===== src/rtl/lpf_pkg.sv =====
// Shared definitions for the low-pass filter chain (lpf_avg and lpf_decim).
// Holds the common sample width, the signed sample type and the
// decimator's FILL/RUN state encoding.
package lpf_pkg;

  localparam int DATA_W = 16;

  typedef logic signed [DATA_W-1:0] sample_t;

  // FILL: discarding the filter's start-up transient.
  // RUN:  decimating and buffering samples.
  typedef enum logic {
    FILL = 1'b0,
    RUN  = 1'b1
  } state_t;

endpackage


===== src/rtl/sync_fifo.sv =====
// Single-clock first-word-fall-through FIFO.
// Ports:
//   clk, rst  - rising-edge clock, synchronous active-high reset
//   push, din - write request and data (accepted when not full, or when
//               a pop happens in the same cycle)
//   pop       - read request (ignored while empty)
//   dout      - head entry while non-empty, zero while empty
//   level     - number of stored entries (0..DEPTH)
//   full      - level == DEPTH
//   empty     - level == 0
module sync_fifo #(
  parameter int WIDTH = 16,
  parameter int DEPTH = 8
) (
  input  logic                     clk,
  input  logic                     rst,
  input  logic                     push,
  input  logic                     pop,
  input  logic [WIDTH-1:0]         din,
  output logic [WIDTH-1:0]         dout,
  output logic [$clog2(DEPTH):0]   level,
  output logic                     full,
  output logic                     empty
);

  localparam int AW = $clog2(DEPTH);

  logic [WIDTH-1:0] mem [DEPTH];

  // Pointers carry one extra wrap bit so full and empty can be told apart
  // without a separate counter; the low AW bits index the storage.
  logic [AW:0] wr_ptr;
  logic [AW:0] rd_ptr;
  logic        do_push;
  logic        do_pop;

  assign level   = wr_ptr - rd_ptr;
  assign empty   = (wr_ptr == rd_ptr);
  assign full    = (wr_ptr[AW-1:0] == rd_ptr[AW-1:0]) && (wr_ptr[AW] != rd_ptr[AW]);

  // A push into a full FIFO is still taken when the head leaves this cycle.
  assign do_pop  = pop && !empty;
  assign do_push = push && (!full || do_pop);

  assign dout    = empty ? '0 : mem[rd_ptr[AW-1:0]];

  always_ff @(posedge clk) begin
    if (rst) begin
      wr_ptr <= '0;
      rd_ptr <= '0;
    end else begin
      if (do_push) wr_ptr <= wr_ptr + 1'b1;
      if (do_pop)  rd_ptr <= rd_ptr + 1'b1;
    end
  end

  // Storage is not reset; the pointers alone define what is valid.
  always_ff @(posedge clk) begin
    if (do_push) mem[wr_ptr[AW-1:0]] <= din;
  end

endmodule


===== src/rtl/lpf_decim.sv =====
// Post-filter decimator for the lpf_avg output stream.
// Discards the first SKIP valid samples after reset (window fill-up
// transient), then keeps one valid sample in every DECIM and buffers the
// kept samples in a FIFO presented on a valid/ready port.
// Ports:
//   clk, rst          - rising-edge clock, synchronous active-high reset
//   x_in, x_valid     - input sample stream from the filter
//   m_data, m_valid   - buffered output sample (zero while not valid)
//   m_ready           - consumer accepts m_data this cycle
//   level             - current FIFO occupancy
//   overflow          - sticky: a kept sample was dropped on a full FIFO
module lpf_decim
  import lpf_pkg::*;
#(
  parameter int DATA_W = lpf_pkg::DATA_W,
  parameter int DECIM  = 4,
  parameter int SKIP   = 7,
  parameter int DEPTH  = 8
) (
  input  logic                    clk,
  input  logic                    rst,
  input  logic [DATA_W-1:0]       x_in,
  input  logic                    x_valid,
  output logic [DATA_W-1:0]       m_data,
  output logic                    m_valid,
  input  logic                    m_ready,
  output logic [$clog2(DEPTH):0]  level,
  output logic                    overflow
);

  // With no transient to skip the block starts directly in RUN.
  localparam state_t     INIT_STATE = (SKIP > 0) ? FILL : RUN;
  localparam logic [7:0] SKIP_LAST  = 8'(SKIP - 1);
  localparam logic [7:0] DECIM_LAST = 8'(DECIM - 1);

  state_t     state;
  state_t     next_state;
  logic [7:0] skip_cnt;
  logic [7:0] phase;
  logic       keep;
  logic       pop;
  logic       full;
  logic       empty;

  assign m_valid = !empty;
  assign pop     = m_ready && m_valid;

  // State register, skip/phase counters and the sticky overflow flag.
  always_ff @(posedge clk) begin
    if (rst) begin
      state    <= INIT_STATE;
      skip_cnt <= '0;
      phase    <= '0;
      overflow <= 1'b0;
    end else begin
      state <= next_state;
      if (state == FILL && x_valid) begin
        skip_cnt <= skip_cnt + 8'd1;
      end
      // Phase only advances on valid samples, so gaps in the input do not
      // disturb the decimation pattern.
      if (state == RUN && x_valid) begin
        phase <= (phase == DECIM_LAST) ? 8'd0 : phase + 8'd1;
      end
      // A simultaneous pop makes room, so only a push-without-pop into a
      // full FIFO loses data.
      if (keep && full && !pop) begin
        overflow <= 1'b1;
      end
    end
  end

  // Next-state and keep decision. The last skipped sample moves to RUN with
  // phase still 0, so the very next valid sample is kept.
  always_comb begin
    next_state = state;
    keep       = 1'b0;
    case (state)
      FILL: begin
        if (x_valid && skip_cnt == SKIP_LAST) next_state = RUN;
      end
      RUN: begin
        if (x_valid && phase == 8'd0) keep = 1'b1;
      end
      default: next_state = INIT_STATE;
    endcase
  end

  sync_fifo #(
    .WIDTH (DATA_W),
    .DEPTH (DEPTH)
  ) u_fifo (
    .clk   (clk),
    .rst   (rst),
    .push  (keep),
    .pop   (pop),
    .din   (x_in),
    .dout  (m_data),
    .level (level),
    .full  (full),
    .empty (empty)
  );

endmodule


===== config.mk =====
export PLATFORM = asap7
export DESIGN_NAME = lpf_decim
export DESIGN_NICKNAME = d
export VERILOG_FILES = /design/src/rtl/lpf_pkg.sv /design/src/rtl/sync_fifo.sv /design/src/rtl/lpf_decim.sv
export SDC_FILE = /design/constraint.sdc
export NUM_CORES = 1
export LEC_CHECK = 0
export BUFFER_PORTS_ARGS = -buffer_cell BUFx2_ASAP7_75t_R
export CORE_MARGIN = 1
export CORE_UTILIZATION = 55
export CORNER = TC
export CTS_CLUSTER_DIAMETER = 15
export DETAILED_ROUTE_END_ITERATION = 16
export PLACE_DENSITY = 0.75
export SLEW_MARGIN = 20
export SYNTH_ARGS = -nofsm -noshare
export SYNTH_HDL_FRONTEND = slang
export SYNTH_HIERARCHICAL = 1
export SYNTH_MINIMUM_KEEP_SIZE = 0
export SYNTH_SLANG_ARGS = --single-unit

===== constraint.sdc =====
# times in ps, capacitances in fF
create_clock -name clk -period 390 [get_ports clk]
set_input_delay 78 -clock clk [delete_from_list [all_inputs] [get_ports clk]]
set_output_delay 78 -clock clk [all_outputs]
set_load 1 [all_outputs]

==> results of run 1 <==
==> cell usage in the layout, fill, tap and decap left out, drive strengths merged, types with 8 or more instances in the layout <==
cell	instances
AO32	64
OA21	49
OA211	34
OR4	9
INV	123
OR3	11
NAND2	92
AND2	13
OR5	9
OAI22	64
AND3	25
AO21	38
BUF	103
DFFHQN	157
XOR2	8
==> flip-flops by register name, summed over array words and instances, names as in the netlist, named ones only <==
register,count
u_fifo/mem,128
phase,8
skip_cnt,8
u_fifo/rd_ptr,4
u_fifo/wr_ptr,4
overflow,1
state,1
==> cell families (layout without fill, tap and decap cells) <==
family          after synthesis  after routing
compound gates              259            259
simple gates                172            174
buf+inv                     172            226
flops                       157            157
xor+xnor                     13             13
fa+ha+maj                     2              2
==> worst min-delay path by stage <==
stage                                            from                             to  depth (start not counted)
after floorplan           u_fifo/mem[3][10]$_DFFE_PP_    u_fifo/mem[3][10]$_DFFE_PP_                          1
after global placement    u_fifo/mem[7][15]$_DFFE_PP_    u_fifo/mem[7][15]$_DFFE_PP_                          1
after detailed placement   u_fifo/mem[7][3]$_DFFE_PP_     u_fifo/mem[7][3]$_DFFE_PP_                          1
after CTS                                         rst  u_fifo/wr_ptr[3]$_SDFFE_PP0P_                          2
after global routing                              rst  u_fifo/wr_ptr[3]$_SDFFE_PP0P_                          2
final                                             rst  u_fifo/wr_ptr[3]$_SDFFE_PP0P_                          2
==> cell usage after synthesis (2+ instances only) <==
library cell,n
DFFHQNx1_ASAP7_75t_R,157
INVx1_ASAP7_75t_R,115
NAND2x1_ASAP7_75t_R,88
AO32x1_ASAP7_75t_R,64
OAI22x1_ASAP7_75t_R,64
OA21x2_ASAP7_75t_R,49
AO21x1_ASAP7_75t_R,38
OA211x2_ASAP7_75t_R,34
BUFx2_ASAP7_75t_R,33
AND3x1_ASAP7_75t_R,23
BUFx3_ASAP7_75t_R,12
OR3x1_ASAP7_75t_R,11
BUFx6f_ASAP7_75t_R,10
OR4x1_ASAP7_75t_R,9
AND2x2_ASAP7_75t_R,8
XOR2x2_ASAP7_75t_R,8
OR5x1_ASAP7_75t_R,7
AND2x4_ASAP7_75t_R,5
AND4x1_ASAP7_75t_R,4
NAND2x2_ASAP7_75t_R,4
NOR2x1_ASAP7_75t_R,4
OAI21x1_ASAP7_75t_R,4
XNOR2x2_ASAP7_75t_R,4
AND3x2_ASAP7_75t_R,2
AND5x1_ASAP7_75t_R,2
AO31x2_ASAP7_75t_R,2
AOI21x1_ASAP7_75t_R,2
FAx1_ASAP7_75t_R,2
OR2x2_ASAP7_75t_R,2
==> report_power, final <==
part / switching (W) / internal, W
Clock: 0.000192 / 0.000303
Sequential: 0.00000177 / 0.000480
Combinational: 0.00000961 / 0.00000780
==> timing repair <==
action	CTS	global route
resized for setup	37	10
pin swaps	4	7
setup endpoints to repair	76	114
gates cloned	8	2
setup buffers	6	5
==> per-stage QoR <==
stage                     hold slack [ps]  setup TNS [ps]
after floorplan                      50.7               0
after global placement               52.2               0
after detailed placement             52.5            -231
after CTS                            15.2            -188
after global routing                 13.2            -408
final                                18.0            -228
==> per-layer routing <==
metal / up-vias / share of wire / routed length (µm) / GRT usage
M2: 4106 / 0.37 / 818 / 0.243
M6: 0 / 0 / 0 / 0
M3: 490 / 0.52 / 1140 / 0.222
M5: 2 / 0.011 / 25 / 0.0173
M1: 2835 / - / - / -
M4: 26 / 0.10 / 223 / 0.0297
M7: - / 0 / 0 / 0
==> cell type report <==
class	count	area, µm²	share of cell area
well taps	102	2.97	0.0250
clock inverters	7	0.700	0.00588
inverters	116	5.15	0.0432
multi-input cells	448	50.2	0.421
clock buffers	24	5.41	0.0454
repair buffers	79	8.81	0.0740
flip-flops and latches	157	45.8	0.385
==> results.sh, run 1 <==
export IMPL_run_status="complete, but fails checks"
export IMPL_failed_checks="setup timing"
export IMPL_synthesis_nets=797
export IMPL_critical_path_peak_fanout=20
export IMPL_grtUsageTotal=0.106
export IMPL_simple_gate_share_of_the_synthesized_area=0.156
export IMPL_antenna_violating_nets_post_route=0
export IMPL_final_instance_count_excl_fill=933
export IMPL_cap_viol_max_count=0
export IMPL_synth_xor_area_share=0.0199
export IMPL_power_per_cell_area_mw_per_mm2=8350
export IMPL_ys_dominant_reg_cell="DFFHQNx1_ASAP7_75t_R"
export IMPL_fillers=901
export IMPL_finalHoldViolations=0
export IMPL_synth_comb_area_leader="compound AO/OA/AOI/OAI gates"
export IMPL_global_route_wire_length_before_repair_mm=3.37
export IMPL_placed_inst_area_um2=109
export IMPL_timing_max_slew_rel_slack=0.587
export IMPL_grt_overflow_total=0
export IMPL_timing_worst_setup_path_type="reg -> out"
export IMPL_fin_crit_sh=1.04
export IMPL_clockRootBuffer="BUFx4_ASAP7_75t_R"
export IMPL_drive_gt1_frac=0.296
export IMPL_detail_route_first_pass_iterations=4
export IMPL_area_growth_pct=12.8
export IMPL_critical_path_endpoint="m_data[4]"
export IMPL_family_with_the_most_delay_on_the_worst_path="flip-flops"
export IMPL_vertical_die_dimension_um=15.9
export IMPL_antenna_cells=0
export IMPL_numCtsBuffers=17
export IMPL_worst_slew_pin_transition_ps=132
export IMPL_path_cells="XNOR2x1 > INVx3 > OR4x1 > BUFx4f > OA21x2 > BUFx2"
export IMPL_ys_async_sr_fraction=0
export IMPL_setup_violations_final=17
export IMPL_io_buffers=41
export IMPL_synth_compound_area_share=0.290
export IMPL_critical_path_startpoint_type="flop"
export IMPL_final_clock_skew_ps=8.49
export IMPL_setup_worst_path_start="u_fifo/wr_ptr[0]$_SDFFE_PP0P_"
export IMPL_fin_area_um2=119
export IMPL_critPathBufInv=3
export IMPL_final_max_slew_violation_count=0
export IMPL_postRouteWirelength_mm=2.21
export IMPL_leakage_nw=133
export IMPL_clk_pin_slew_worst_paths_ps=18
export IMPL_layout_setup_ws_ps=-16.5
export IMPL_grt_setup_unrepaired="yes"
export IMPL_rr_startpoint="u_fifo/wr_ptr[0]$_SDFFE_PP0P_"
export IMPL_seq_area_frac_synth=0.434
export IMPL_place_ws_ps=-8.20
export IMPL_tritoncts_sinks=157
export IMPL_min_cycle_time_layout_ps=406
export IMPL_cts_tree="done"
export IMPL_via_count_of_the_first_global_routing_pass=6683
export IMPL_placementRows=51
export IMPL_number_of_h_tree_levels=4
export IMPL_ys_types=37
export IMPL_rr_worst_depth=12
export IMPL_dr_total_vias=7459
export IMPL_design_die_area_um2=251
export IMPL_yosys_top_cells_area="DFFHQNx1_ASAP7_75t_R (43%), OAI22x1_ASAP7_75t_R (8.8%), NAND2x1_ASAP7_75t_R (7.3%), AO32x1_ASAP7_75t_R (7.1%), INVx1_ASAP7_75t_R (4.8%)"
export IMPL_power_w=0.000994
export IMPL_synthCells=775
export IMPL_utilization_of_the_core_after_routing=0.625
export IMPL_design_portCount=42
export IMPL_critPathRequiredTime_ps=312
export IMPL_synth_seq_cells=157
export IMPL_drt_drc_violations_left=0
export IMPL_initial_standard_cell_utilization_of_the_core=0.555
export IMPL_critical_path_depth=6
export IMPL_critical_path_max_stage_delay_ps=69
export IMPL_max_freq_mhz=2460
export IMPL_critical_path_arrival_ps=328
export IMPL_worst_skew_pair_late_latency_ps=86
export IMPL_initialDrtViolationCount=263
export IMPL_vdd_drop_max_v=0.00374
export IMPL_dpl_hpwl_mm=1.45
export IMPL_largest_net_degree_at_the_start_of_global_routing=36
export IMPL_yosys_top_cell_area_share=0.434
export IMPL_final_nets=841
export IMPL_reg2reg_slack_ps=7
export IMPL_routedWlPerCell_um=2.37
export IMPL_vias_per_cell=7.99
export IMPL_critical_path_slowest_cell="DFFHQNx2_ASAP7_75t_R"
export IMPL_adder_cell_share_of_the_synthesized_area=0.00387
export IMPL_min_delay_path_class="in -> reg"
export IMPL_longest_clk_path_bufs=2
export IMPL_syn_cell_area_um2=106
export IMPL_worstSetupEndpointType="primary output"
export IMPL_place_congestion=0.578
export IMPL_floorplan_core_area_um2=190
export IMPL_rr_endpoint="u_fifo/mem[7][10]$_DFFE_PP_"
export IMPL_post_synth_cell_area_avg_um2=0.136
export IMPL_yosysWarningCount=33
export IMPL_synth_area_leader_cell="DFFHQNx1_ASAP7_75t_R"
export IMPL_cts_hold_buffers_added=0
export IMPL_width_of_the_die_um=15.9
export IMPL_dp_cells=881
(Power assumes the default switching activity.)
==> run 2, diff against run 1 <==
BUFFER_PORTS_ARGS = -buffer_cell BUFx3_ASAP7_75t_R   (was -buffer_cell BUFx2_ASAP7_75t_R)
==> results.sh, run 2 (synthesis results as in run 1) <==
export IMPL_run_status="complete, but fails checks"
export IMPL_failed_checks="setup timing"
export IMPL_routedWlPerCell_um=2.38
export IMPL_drive_gt1_frac=0.305
export IMPL_antenna_violating_nets_post_route=0
export IMPL_placed_inst_area_um2=110
export IMPL_grtUsageTotal=0.107
export IMPL_max_freq_mhz=2480
export IMPL_fin_area_um2=123
export IMPL_fin_crit_sh=1.03
export IMPL_place_congestion=0.599
export IMPL_vertical_die_dimension_um=15.9
export IMPL_critPathRequiredTime_ps=312
export IMPL_family_with_the_most_delay_on_the_worst_path="compound AO/OA/AOI/OAI gates"
export IMPL_placementRows=51
export IMPL_clk_pin_slew_worst_paths_ps=17
export IMPL_final_clock_skew_ps=5.90
export IMPL_grt_setup_unrepaired="yes"
export IMPL_min_cycle_time_layout_ps=403
export IMPL_critical_path_startpoint_type="flop"
export IMPL_final_common_cell="DFFHQNx1_ASAP7_75t_R"
export IMPL_power_per_cell_area_mw_per_mm2=8990
export IMPL_width_of_the_die_um=15.9
export IMPL_worst_slew_pin_transition_ps=134
export IMPL_area_growth_pct=16.5
export IMPL_path_cells="BUFx12f > BUFx12f > NAND2x1 > OA211x2 > AO21x1 > OA21x2 > BUFx3"
export IMPL_area_of_the_multi_input_gates_um2=50.0
export IMPL_initial_standard_cell_utilization_of_the_core=0.555
export IMPL_critical_path_peak_fanout=21
export IMPL_dr_total_vias=7567
export IMPL_critical_path_slowest_cell="DFFHQNx3_ASAP7_75t_R"
export IMPL_detail_route_first_pass_iterations=4
export IMPL_min_delay_path_class="in -> reg"
export IMPL_global_route_wire_length_before_repair_mm=3.37
export IMPL_io_buffers=41
export IMPL_grt_overflow_total=0
export IMPL_number_of_h_tree_levels=4
export IMPL_critical_path_endpoint="m_data[2]"
export IMPL_timing_worst_setup_path_type="reg -> out"
export IMPL_rr_worst_depth=11
export IMPL_clockRootBuffer="BUFx4_ASAP7_75t_R"
export IMPL_critPathMostFrequentCell="BUFx12f_ASAP7_75t_R"
export IMPL_drt_drc_violations_left=0
export IMPL_critical_path_max_stage_delay_ps=67
export IMPL_largest_net_degree_at_the_start_of_global_routing=36
export IMPL_initialDrtViolationCount=174
export IMPL_critical_path_depth=7
export IMPL_power_w=0.00111
export IMPL_vdd_drop_max_v=0.00446
export IMPL_worstSetupEndpointType="primary output"
export IMPL_via_count_of_the_first_global_routing_pass=6786
export IMPL_leakage_nw=142
export IMPL_reg2reg_slack_ps=6
export IMPL_layout_cells_most_common_list="DFFHQNx1_ASAP7_75t_R (155), INVx1_ASAP7_75t_R (114), NAND2x1_ASAP7_75t_R (87)"
export IMPL_worst_skew_pair_late_latency_ps=84
export IMPL_dpl_hpwl_mm=1.50
export IMPL_final_max_slew_violation_count=0
export IMPL_floorplan_core_area_um2=190
export IMPL_antenna_cells=0
export IMPL_numCtsBuffers=17
export IMPL_area_of_all_sequential_standard_cells_um2=45.8
export IMPL_tritoncts_sinks=157
export IMPL_vias_per_cell=7.99
export IMPL_design_portCount=42
export IMPL_postRouteWirelength_mm=2.25
export IMPL_cap_viol_max_count=0
export IMPL_final_nets=854
export IMPL_rr_endpoint="u_fifo/mem[6][10]$_DFFE_PP_"
export IMPL_design_die_area_um2=251
export IMPL_setup_violations_final=17
export IMPL_rr_startpoint="u_fifo/wr_ptr[0]$_SDFFE_PP0P_"
export IMPL_layout_setup_ws_ps=-13.2
export IMPL_timing_max_slew_rel_slack=0.580
export IMPL_longest_clk_path_bufs=2
export IMPL_critical_path_arrival_ps=325
export IMPL_largest_register_ffs=128
export IMPL_critPathBufInv=3
export IMPL_finalHoldViolations=0
export IMPL_fillers=874
export IMPL_setup_tns_final_ps=-156
export IMPL_cts_tree="done"
[run 2: how the worst min path moves through the flow]
stage | startpoint | end | slack [ps] | cells after the start
6_report | rst | u_fifo/wr_ptr[3]$_SDFFE_PP0P_ | 12 | 2
5_1_grt | rst | u_fifo/wr_ptr[3]$_SDFFE_PP0P_ | 8 | 2
4_1_cts | rst | u_fifo/wr_ptr[3]$_SDFFE_PP0P_ | 11 | 2
3_5_place_dp | u_fifo/mem[3][9]$_DFFE_PP_ | u_fifo/mem[3][9]$_DFFE_PP_ | 52 | 1
3_3_place_gp | u_fifo/mem[3][1]$_DFFE_PP_ | u_fifo/mem[3][1]$_DFFE_PP_ | 52 | 1
2_1_floorplan | u_fifo/mem[3][10]$_DFFE_PP_ | u_fifo/mem[3][10]$_DFFE_PP_ | 51 | 1
[run 2: report_power, final]
| part | switching [W] | internal, W | total, W |
|---|---|---|---|
| Combinational | 0.00000982 | 0.00000904 | 0.0000190 |
| Clock | 0.000202 | 0.000403 | 0.000605 |
| Sequential | 0.00000177 | 0.000480 | 0.000481 |
[run 2: stage by stage]
stage                     utilization  std cells  worst slack (ps)  hold slack, ps
after floorplan                     -        775             0.410            50.7
after global placement          0.576        885              7.31            51.9
after CTS                       0.636        929             -12.7            10.5
after detailed placement        0.576        885             -9.16            52.5
final                           0.646        947             -13.2            12.4
after global routing            0.646        947             -22.2            8.44
[run 2: layout make-up]
type / count / area share
Clock inverter: 6 / 0.00853
Timing Repair Buffer: 93 / 0.0889
Multi-Input combinational cell: 447 / 0.407
Inverter: 116 / 0.0416
Sequential cell: 157 / 0.373
Tap cell: 102 / 0.0242
Clock buffer: 26 / 0.0575
[run 2: repair_timing]
item | in CTS | in global routing
cloned | 7 | 3
endpoints found under the setup margin | 81 | 90
setup buffers | 5 | 15
gates resized for setup | 40 | 5
pin swaps | 5 | 8
hold buffers | 0 | 0
[run 2: routing by layer]
metal / up-vias / routed length (µm) / global-route usage
M5: 2 / 31 / 0.0218
M4: 41 / 245 / 0.0285
M3: 531 / 1190 / 0.234
M1: 2858 / - / -
M2: 4135 / 783 / 0.231
M6: 0 / 0 / 0
M7: - / 0 / 0
